### src/rtl/instr_fetch_if.sv
// Instruction-memory request/response bus between the fetch stage and imem.
interface instr_fetch_if;
    logic        imem_req_o;
    logic [31:0] imem_addr_o;
    logic        imem_ack_i;
    logic [31:0] imem_rdata_i;

    modport master (
        output imem_req_o,
        output imem_addr_o,
        input  imem_ack_i,
        input  imem_rdata_i
    );

    modport slave (
        input  imem_req_o,
        input  imem_addr_o,
        output imem_ack_i,
        output imem_rdata_i
    );
endinterface

### src/rtl/instr_fetch.sv
// Instruction fetch stage: IDLE/FETCH/HOLD/DRAIN request FSM feeding IF/ID.
// Optional performance counters are built only when FETCH_PERF_CNT_EN is defined.
module instr_fetch #(
    parameter logic [31:0] RESET_PC = 32'h0000_0000
) (
    input  logic                 clk_i,
    input  logic                 rst_i,
    input  logic                 stall_i,
    input  logic                 branch_i,
    input  logic [31:0]          branch_target_i,
    instr_fetch_if.master        imem,
    output logic [31:0]          inst_o,
    output logic [31:0]          pc_o,
    output logic                 inst_valid_o,
    output logic                 flush_o,
    output logic [31:0]          fetch_cnt_o,
    output logic [31:0]          bubble_cnt_o
);

    typedef enum logic [1:0] {IDLE, FETCH, HOLD, DRAIN} state_e;

    state_e      state_q, state_d;
    logic [31:0] pc_q, pc_d;
    logic [31:0] drain_addr_q, drain_addr_d;
    logic [31:0] hold_inst_q, hold_pc_q;
    logic        hold_load;
    logic        load_valid, load_bubble;
    logic [31:0] load_inst, load_pc;
    logic        req;
    logic [31:0] req_addr;
    logic [31:0] target;
    logic [31:0] pc_inc;
    logic        ack;

    assign target  = {branch_target_i[31:2], 2'b00};
    assign pc_inc  = pc_q + 32'd4;
    assign ack     = imem.imem_ack_i;
    assign flush_o = branch_i;

    assign imem.imem_req_o  = req;
    assign imem.imem_addr_o = req_addr;

    always_ff @(posedge clk_i or posedge rst_i) begin
        if (rst_i) begin
            state_q      <= IDLE;
            pc_q         <= RESET_PC;
            drain_addr_q <= 32'h0;
        end else begin
            state_q      <= state_d;
            pc_q         <= pc_d;
            drain_addr_q <= drain_addr_d;
        end
    end

    always_comb begin
        state_d      = state_q;
        pc_d         = pc_q;
        drain_addr_d = drain_addr_q;
        hold_load    = 1'b0;
        load_valid   = 1'b0;
        load_inst    = hold_inst_q;
        load_pc      = hold_pc_q;
        req          = 1'b0;
        req_addr     = pc_q;
        case (state_q)
            IDLE: begin
                state_d = FETCH;
                if (branch_i) pc_d = target;
            end
            FETCH: begin
                req = 1'b1;
                if (branch_i) begin
                    // An un-acked request cannot be retracted; drain it at the old address.
                    pc_d = target;
                    if (!ack) begin
                        state_d      = DRAIN;
                        drain_addr_d = pc_q;
                    end
                end else if (ack) begin
                    if (stall_i) begin
                        hold_load = 1'b1;
                        state_d   = HOLD;
                    end else begin
                        load_valid = 1'b1;
                        load_inst  = imem.imem_rdata_i;
                        load_pc    = pc_q;
                        pc_d       = pc_inc;
                    end
                end
            end
            HOLD: begin
                if (branch_i) begin
                    pc_d    = target;
                    state_d = FETCH;
                end else if (!stall_i) begin
                    load_valid = 1'b1;
                    pc_d       = pc_inc;
                    state_d    = FETCH;
                end
            end
            DRAIN: begin
                req      = 1'b1;
                req_addr = drain_addr_q;
                if (branch_i) pc_d = target;
                if (ack) state_d = FETCH;
            end
            default: state_d = IDLE;
        endcase
    end

    // A branch always injects a bubble, even under stall.
    assign load_bubble = branch_i || (!stall_i && !load_valid);

    always_ff @(posedge clk_i or posedge rst_i) begin
        if (rst_i) begin
            hold_inst_q <= 32'h0;
            hold_pc_q   <= 32'h0;
        end else if (hold_load) begin
            hold_inst_q <= imem.imem_rdata_i;
            hold_pc_q   <= pc_q;
        end
    end

    always_ff @(posedge clk_i or posedge rst_i) begin
        if (rst_i) begin
            inst_o       <= 32'h0;
            pc_o         <= 32'h0;
            inst_valid_o <= 1'b0;
        end else if (load_bubble) begin
            inst_o       <= 32'h0;
            inst_valid_o <= 1'b0;
        end else if (load_valid) begin
            inst_o       <= load_inst;
            pc_o         <= load_pc;
            inst_valid_o <= 1'b1;
        end
    end

`ifdef FETCH_PERF_CNT_EN
    always_ff @(posedge clk_i or posedge rst_i) begin
        if (rst_i) begin
            fetch_cnt_o  <= 32'h0;
            bubble_cnt_o <= 32'h0;
        end else begin
            if (load_bubble)     bubble_cnt_o <= bubble_cnt_o + 32'd1;
            else if (load_valid) fetch_cnt_o  <= fetch_cnt_o + 32'd1;
        end
    end
`else
    assign fetch_cnt_o  = 32'h0;
    assign bubble_cnt_o = 32'h0;
`endif

endmodule

### src/flat_wrapper.sv
// flat-port wrapper written by rule: the top's interface ports become plain ports
module instr_fetch_flat 
#(
    parameter logic [31:0] RESET_PC = 32'h0000_0000
)
  (clk_i, rst_i, stall_i, branch_i, branch_target_i, inst_o, pc_o, inst_valid_o, flush_o, fetch_cnt_o, bubble_cnt_o, imem_imem_req_o, imem_imem_addr_o, imem_imem_ack_i, imem_imem_rdata_i);
  instr_fetch_if imem_i ();
  input  logic clk_i;
  input  logic rst_i;
  input  logic stall_i;
  input  logic branch_i;
  input  logic [31:0] branch_target_i;
  output logic [31:0] inst_o;
  output logic [31:0] pc_o;
  output logic inst_valid_o;
  output logic flush_o;
  output logic [31:0] fetch_cnt_o;
  output logic [31:0] bubble_cnt_o;
  output wire logic [$bits(imem_i.imem_req_o)-1:0] imem_imem_req_o;
  output wire logic [$bits(imem_i.imem_addr_o)-1:0] imem_imem_addr_o;
  input wire logic [$bits(imem_i.imem_ack_i)-1:0] imem_imem_ack_i;
  input wire logic [$bits(imem_i.imem_rdata_i)-1:0] imem_imem_rdata_i;
  assign imem_imem_req_o = imem_i.imem_req_o;
  assign imem_imem_addr_o = imem_i.imem_addr_o;
  assign imem_i.imem_ack_i = imem_imem_ack_i;
  assign imem_i.imem_rdata_i = imem_imem_rdata_i;
  instr_fetch #(.RESET_PC(RESET_PC)) u_core (.clk_i(clk_i), .rst_i(rst_i), .stall_i(stall_i), .branch_i(branch_i), .branch_target_i(branch_target_i), .imem(imem_i), .inst_o(inst_o), .pc_o(pc_o), .inst_valid_o(inst_valid_o), .flush_o(flush_o), .fetch_cnt_o(fetch_cnt_o), .bubble_cnt_o(bubble_cnt_o));
endmodule
### config.mk
export PLATFORM = ihp-sg13g2
export DESIGN_NAME = instr_fetch_flat
export DESIGN_NICKNAME = d
export VERILOG_FILES = /design/src/rtl/instr_fetch_if.sv /design/src/rtl/instr_fetch.sv /design/src/flat_wrapper.sv
export SDC_FILE = /design/constraint.sdc
export NUM_CORES = 1
export LEC_CHECK = 0
export BUFFER_PORTS_ARGS = -buffer_cell sg13g2_buf_4
export CELL_PAD_IN_SITES_DETAIL_PLACEMENT = 0
export CELL_PAD_IN_SITES_GLOBAL_PLACEMENT = 1
export CORE_MARGIN = 20
export CORE_UTILIZATION = 44
export CTS_CLUSTER_SIZE = 7
export DETAILED_ROUTE_END_ITERATION = 12
export PLACE_DENSITY_LB_ADDON = 0.1
export REMOVE_ABC_BUFFERS = 1
export SETUP_SLACK_MARGIN = 0.02
export SYNTH_ARGS = -nofsm -noshare
export SYNTH_HDL_FRONTEND = slang
export SYNTH_SLANG_ARGS = --single-unit
### constraint.sdc
create_clock -name clk_i -period 5.6 [get_ports clk_i]
set_clock_uncertainty 0.15 [all_clocks]
set_input_delay 0.56 -clock clk_i [delete_from_list [all_inputs] [get_ports clk_i]]
set_output_delay 0.56 -clock clk_i [all_outputs]
set_load 0.03 [all_outputs]
# After elaboration in Yosys (flattened, before gate mapping)
# Index checks and enable logic that the tools add are counted.
[totals] wordCells=69 latchBits=0 ff_bits=195 ram_bits=0 romBits=0 inputBits=69 n_memories=0
[op_classes] muxes=37 n_reduce_logical=12 shifts=0 order_cmp=0 div=0 bitwise_logic=2 n_eq_ne=9 mul=0 add_sub_neg=1
[op_table] operator="$mux W32" count=16
[op_table] operator="$pmux W32 S3" count=1
[op_table] operator="$add A32 B3 Y32 const B" count=1
[op_table] operator="$mux W2" count=7
[op_table] operator="$ne A3 B3 Y1 const B" count=4
[op_table] operator="$mux W1" count=11
[op_table] operator="$pmux W2 S4" count=1
[op_table] operator="$reduce_and A5 Y1" count=1
[op_table] operator="$eq A2 B2 Y1 const B" count=2
[op_table] operator="$reduce_and A2 Y1" count=2
[op_table] operator="$reduce_or A2 Y1" count=2
[op_table] operator="$reduce_and A3 Y1" count=1
[op_table] operator="$eq A2 B1 Y1 const B" count=1
[op_table] operator="$logic_not A1 Y1" count=2
[op_table] operator="$logic_not A2 Y1" count=1
[op_table] operator="$ne A2 B1 Y1 const B" count=1
[op_table] operator="$ne A2 B2 Y1 const B" count=1
[op_table] operator="$not A1 Y1" count=2
[op_table] operator="$pmux W1 S2" count=1
[op_table] operator="$reduce_bool A2 Y1" count=1
[op_table] operator="$logic_and A1 B1 Y1" count=1
[op_table] operator="$logic_or A1 B1 Y1" count=1

# Depth between registers and ports, before layout
[depth] ltp_word=9 mapped_depth=8 mapped_depth_nobuf=5

# Worst setup path after synthesis
# OpenSTA, ideal clock, no wires.
[synth_path] kind="input port to flip-flop" start="input port stall_i" end="register u_core.hold_pc_q[7]" arrival_ns=1.389 stages=6 setup_slack_ns=3.938 path_buffers=2 cell_sequence="nor2b_1 inv_1 nor2_1 buf_1 buf_1 mux2_2"
[synth_between] elab_chain_cells=4
[synth_lines] element="start: declaration" line="flat_wrapper.sv:10" text="input logic stall_i;"
[synth_lines] element="$mux W1" line="instr_fetch.sv:80" text="if (stall_i) begin"
[synth_lines] element="$mux W1" line="instr_fetch.sv:79" text="end else if (ack) begin"
[synth_lines] element="$mux W1" line="instr_fetch.sv:72" text="if (branch_i) begin"
[synth_lines] element="$mux W1" line="instr_fetch.sv:65" text="case (state_q)"
[synth_lines] element="end signal: assignment" line="instr_fetch.sv:120" text="hold_pc_q <= pc_q;"
[synth_lines] element="end: declaration" line="instr_fetch.sv:25" text="logic [31:0] hold_inst_q, hold_pc_q;"
# No other way between the ends.
# A chain may end at the register's enable or synchronous reset.

# Worst setup path after layout
[layout_path] start="register u_core.state_q[0]" end="output port imem_imem_addr_o[14]"
[layout_between] elab_chain_cells=2
[layout_lines] element="start: declaration" line="instr_fetch.sv:22" text="state_e state_q, state_d;"
[layout_lines] element="start signal: assignment" line="instr_fetch.sv:49" text="state_q <= state_d;"
[layout_lines] element="$eq A2 B2 Y1" line="instr_fetch.sv:65"
[layout_lines] element="$mux W32" line="instr_fetch.sv:65"
[layout_lines] element="end: declaration" line="flat_wrapper.sv:20" text="output wire logic [$bits(imem_i.imem_addr_o)-1:0] imem_imem_addr_o;"
# No other way between the ends.

==> run metrics <==
die width roughly 230 um; worst reg-to-reg setup slack around 3.4 ns; number of cell rows 50; # fillers slightly below 2000; crit path kind flip-flop to output port; Hold Buf Count CTS 0; critical-path maximum fanout 8; max-cap violations 0; FF-to-FF path depth 7; via count ~6600; worst min path class flip-flop to flip-flop; final hold vios 0; RR Startpoint u_core.state_q[0]; Vias/cell between 5 and 6; Worst path slowest cell buf_1; share of cells above drive strength 1 between 10% and 20%; DRT iter0 DRCs around 210; DR WL/cell roughly 31 um; status finished, violations left; first-pass GRT wire length ~53000 um; WL Metal4 about 200 um; Fmax about 380 MHz; CTS clock-pin slew for the worst setup and hold paths ~0.03 ns; crit-path cells nand2_1 -> buf_1 -> buf_1 -> buf_1 -> mux2_1 -> buf_4; Ports 232; last element of the critical path imem_imem_addr_o[14]; Metal2 wire length 17510 um; Root Driver buf_8; Metal3 wire length 16590 um; Final TNS setup 0 ns; Routed WL ~34000 um; PD cells ~220 nW/um^2; die height ~230 um; Area Growth Syn to Fin 23.06%; worst-margin pin slew approximately 0.7 ns; initial antenna violation count 0; Worst slew margin 71.49%; Distinct cells, synth 31; final setup vio count 0; Gate Count Post-Synth between 800 and 900; vias in the first global route between 7000 and 8000; commonest non-fill, non-tap cell in the layout dfrbpq_1; Worst path most repeated cell buf_1; H-tree depth 5; largest net degree at the start of global routing 17; reg2reg end u_core.pc_o[11]; Detailed Place HPWL 27090 um; Crit path largest cell delay around 0.29 ns; Sinks on Clock Net between 150 and 200; most frequent cells in the layout dfrbpq_1 (187), buf_4 (161), mux2_1 (111), o21ai_1 (108), buf_1 (102); Clock Path Buffers 3; critical path arrival ~1.9 ns; post-cts resize count 0; antenna diode count 0; Crit path required time just under 5 ns; Leakage ~1.2 uW; worst hold slack between 0.1 and 0.15 ns; Remaining Overflow, GRT 0; Final #Nets approximately 1200; DRC 0; CTS tree done; initial core utilization ~45%; Critical Path End Type output port; syn avg cell area between 15 and 20 sq um; Final period util around 47%; Core ar. between 30000 and 40000 sq um; insertion delay of the later-clocked pin in the worst-skew pair roughly 0.37 ns; Tapcells 0; Total Routing Usage GR 8.411%; maximum VDD drop 2.753 mV; Highest Signal Layer Metal5; Yosys reg bits 187; max-fanout violation count 1; fin. max-slew vios 0; die area around 54000 sq um; ANT nets after route 0; Num CTS Buffers about 50; sequential element share of the synthesized area a little under three fifths; crit start category flip-flop; postcts setup bufs 0; Critical Path Start u_core.state_q[0]; PortBufs between 150 and 200; RSZ-0062 raised after global routing false; post-route minimum period 2.614 ns; Post-Syn Area about 16000 sq um; final RePlAce weighted congestion 0.5931; failing checks max-fanout violations; Yosys warnings 1; Pre-antenna DRT Iters 4
-- per-layer routing --
layer	vias to the layer above	track usage, %
Metal5	-	0
Metal2	2997	19.44
Metal3	48	14.67
Metal4	2	0
Metal1	3503	-
-- layout make-up --
class	instances	area [sq um]	share of cell area, %
clock buffers	49	1504	7.493
clock inverters	5	27.22	0.1356
inverters	75	408.2	2.034
multi-input cells	458	5403	26.92
flip-flops and latches	187	9161	45.63
tie cells	68	493.5	2.458
repair buffers	263	3077	15.33
-- state kept, by name (all words and copies together) (netlist names) --
| signal | flops |
|---|---|
| u_core.hold_pc_q | 30 |
| u_core.hold_inst_q | 32 |
| u_core.pc_o | 30 |
| u_core.drain_addr_q | 30 |
| u_core.inst_valid_o | 1 |
| u_core.inst_o | 32 |
| u_core.state_q | 2 |
| u_core.pc_q | 30 |
-- cell families (layout without fill, tap and decap cells) --
logic type	Yosys count	in the layout	synth area share, %
XOR/XNOR	1	1	0.08899
AND/OR/NAND/NOR	130	130	7.431
flip-flops	187	187	56.17
AO/OA/AOI/OAI	215	215	13.12
buffers and inverters	229	392	10.68
other	1	68	0.04450
multiplexers	112	112	12.47
-- Yosys cell counts --
cell / instances / area [sq um]
or2_2: 1 / 10.89
dfrbpq_1: 187 / 9161
o21ai_1: 108 / 979.8
buf_8: 9 / 212.3
a21oi_1: 18 / 163.3
and3_1: 3 / 38.10
nand2_1: 27 / 196.0
tielo: 1 / 7.258
mux2_2: 1 / 19.96
buf_4: 6 / 87.09
inv_1: 75 / 408.2
a21o_1: 7 / 88.91
nor4_2: 1 / 21.77
or2_1: 6 / 54.43
a22oi_1: 77 / 835.3
a221oi_1: 5 / 72.58
and2_1: 3 / 27.22
nand2b_1: 15 / 136.1
nor4_1: 5 / 54.43
buf_2: 14 / 127.0
nand3_1: 25 / 226.8
and4_1: 5 / 72.58
xnor2_1: 1 / 14.52
nor3_1: 6 / 54.43
nand3b_1: 4 / 50.80
nand4_1: 6 / 65.32
buf_1: 125 / 907.2
nor2_1: 15 / 108.9
or4_1: 4 / 58.06
mux2_1: 111 / 2014
nor2b_1: 4 / 36.29
-- where the power goes --
group / switching [uW] / internal, uW
Combinational: 373 / 340
Sequential: 132 / 2220
Clock: 417 / 850
Total: 921 / 3410
-- metrics by stage --
stage | power (uW) | std cells | setup WS, ns | cell area (sq um) | utilization [%]
after floorplan | 2795 | 788 | 1.509 | 15470 | -
after global placement | 3074 | 1051 | 3.069 | 18540 | 51.10
after detailed placement | 3084 | 1051 | 2.979 | 18540 | 51.10
after CTS | 4362 | 1105 | 2.923 | 20070 | 55.32
after global routing | 4500 | 1105 | 2.822 | 20070 | 55.32
final | 4334 | 1105 | 2.986 | 20070 | 55.32
-- critical path: cells and delay by family (launching register included) --
family / cells / cell delay (ns)
AND/OR/NAND/NOR: 1 / 0.19
buffers and inverters: 4 / 0.86
multiplexers: 1 / 0.24
flip-flops: 1 / 0.23
-- worst min path at each step --
stage               cells after the start               startpoint                       to  slack [ns]
floorplan                               2  u_core.drain_addr_q[11]  u_core.drain_addr_q[11]        0.11
CTS                                     2   u_core.drain_addr_q[4]   u_core.drain_addr_q[4]        0.13
detailed placement                      2   u_core.drain_addr_q[4]   u_core.drain_addr_q[4]        0.13
finish                                  2   u_core.drain_addr_q[4]   u_core.drain_addr_q[4]        0.13
global route                            2  u_core.drain_addr_q[16]  u_core.drain_addr_q[16]        0.15
global placement                        2  u_core.drain_addr_q[26]  u_core.drain_addr_q[26]        0.12
No activity file was read; power rests on OpenSTA's default activity.
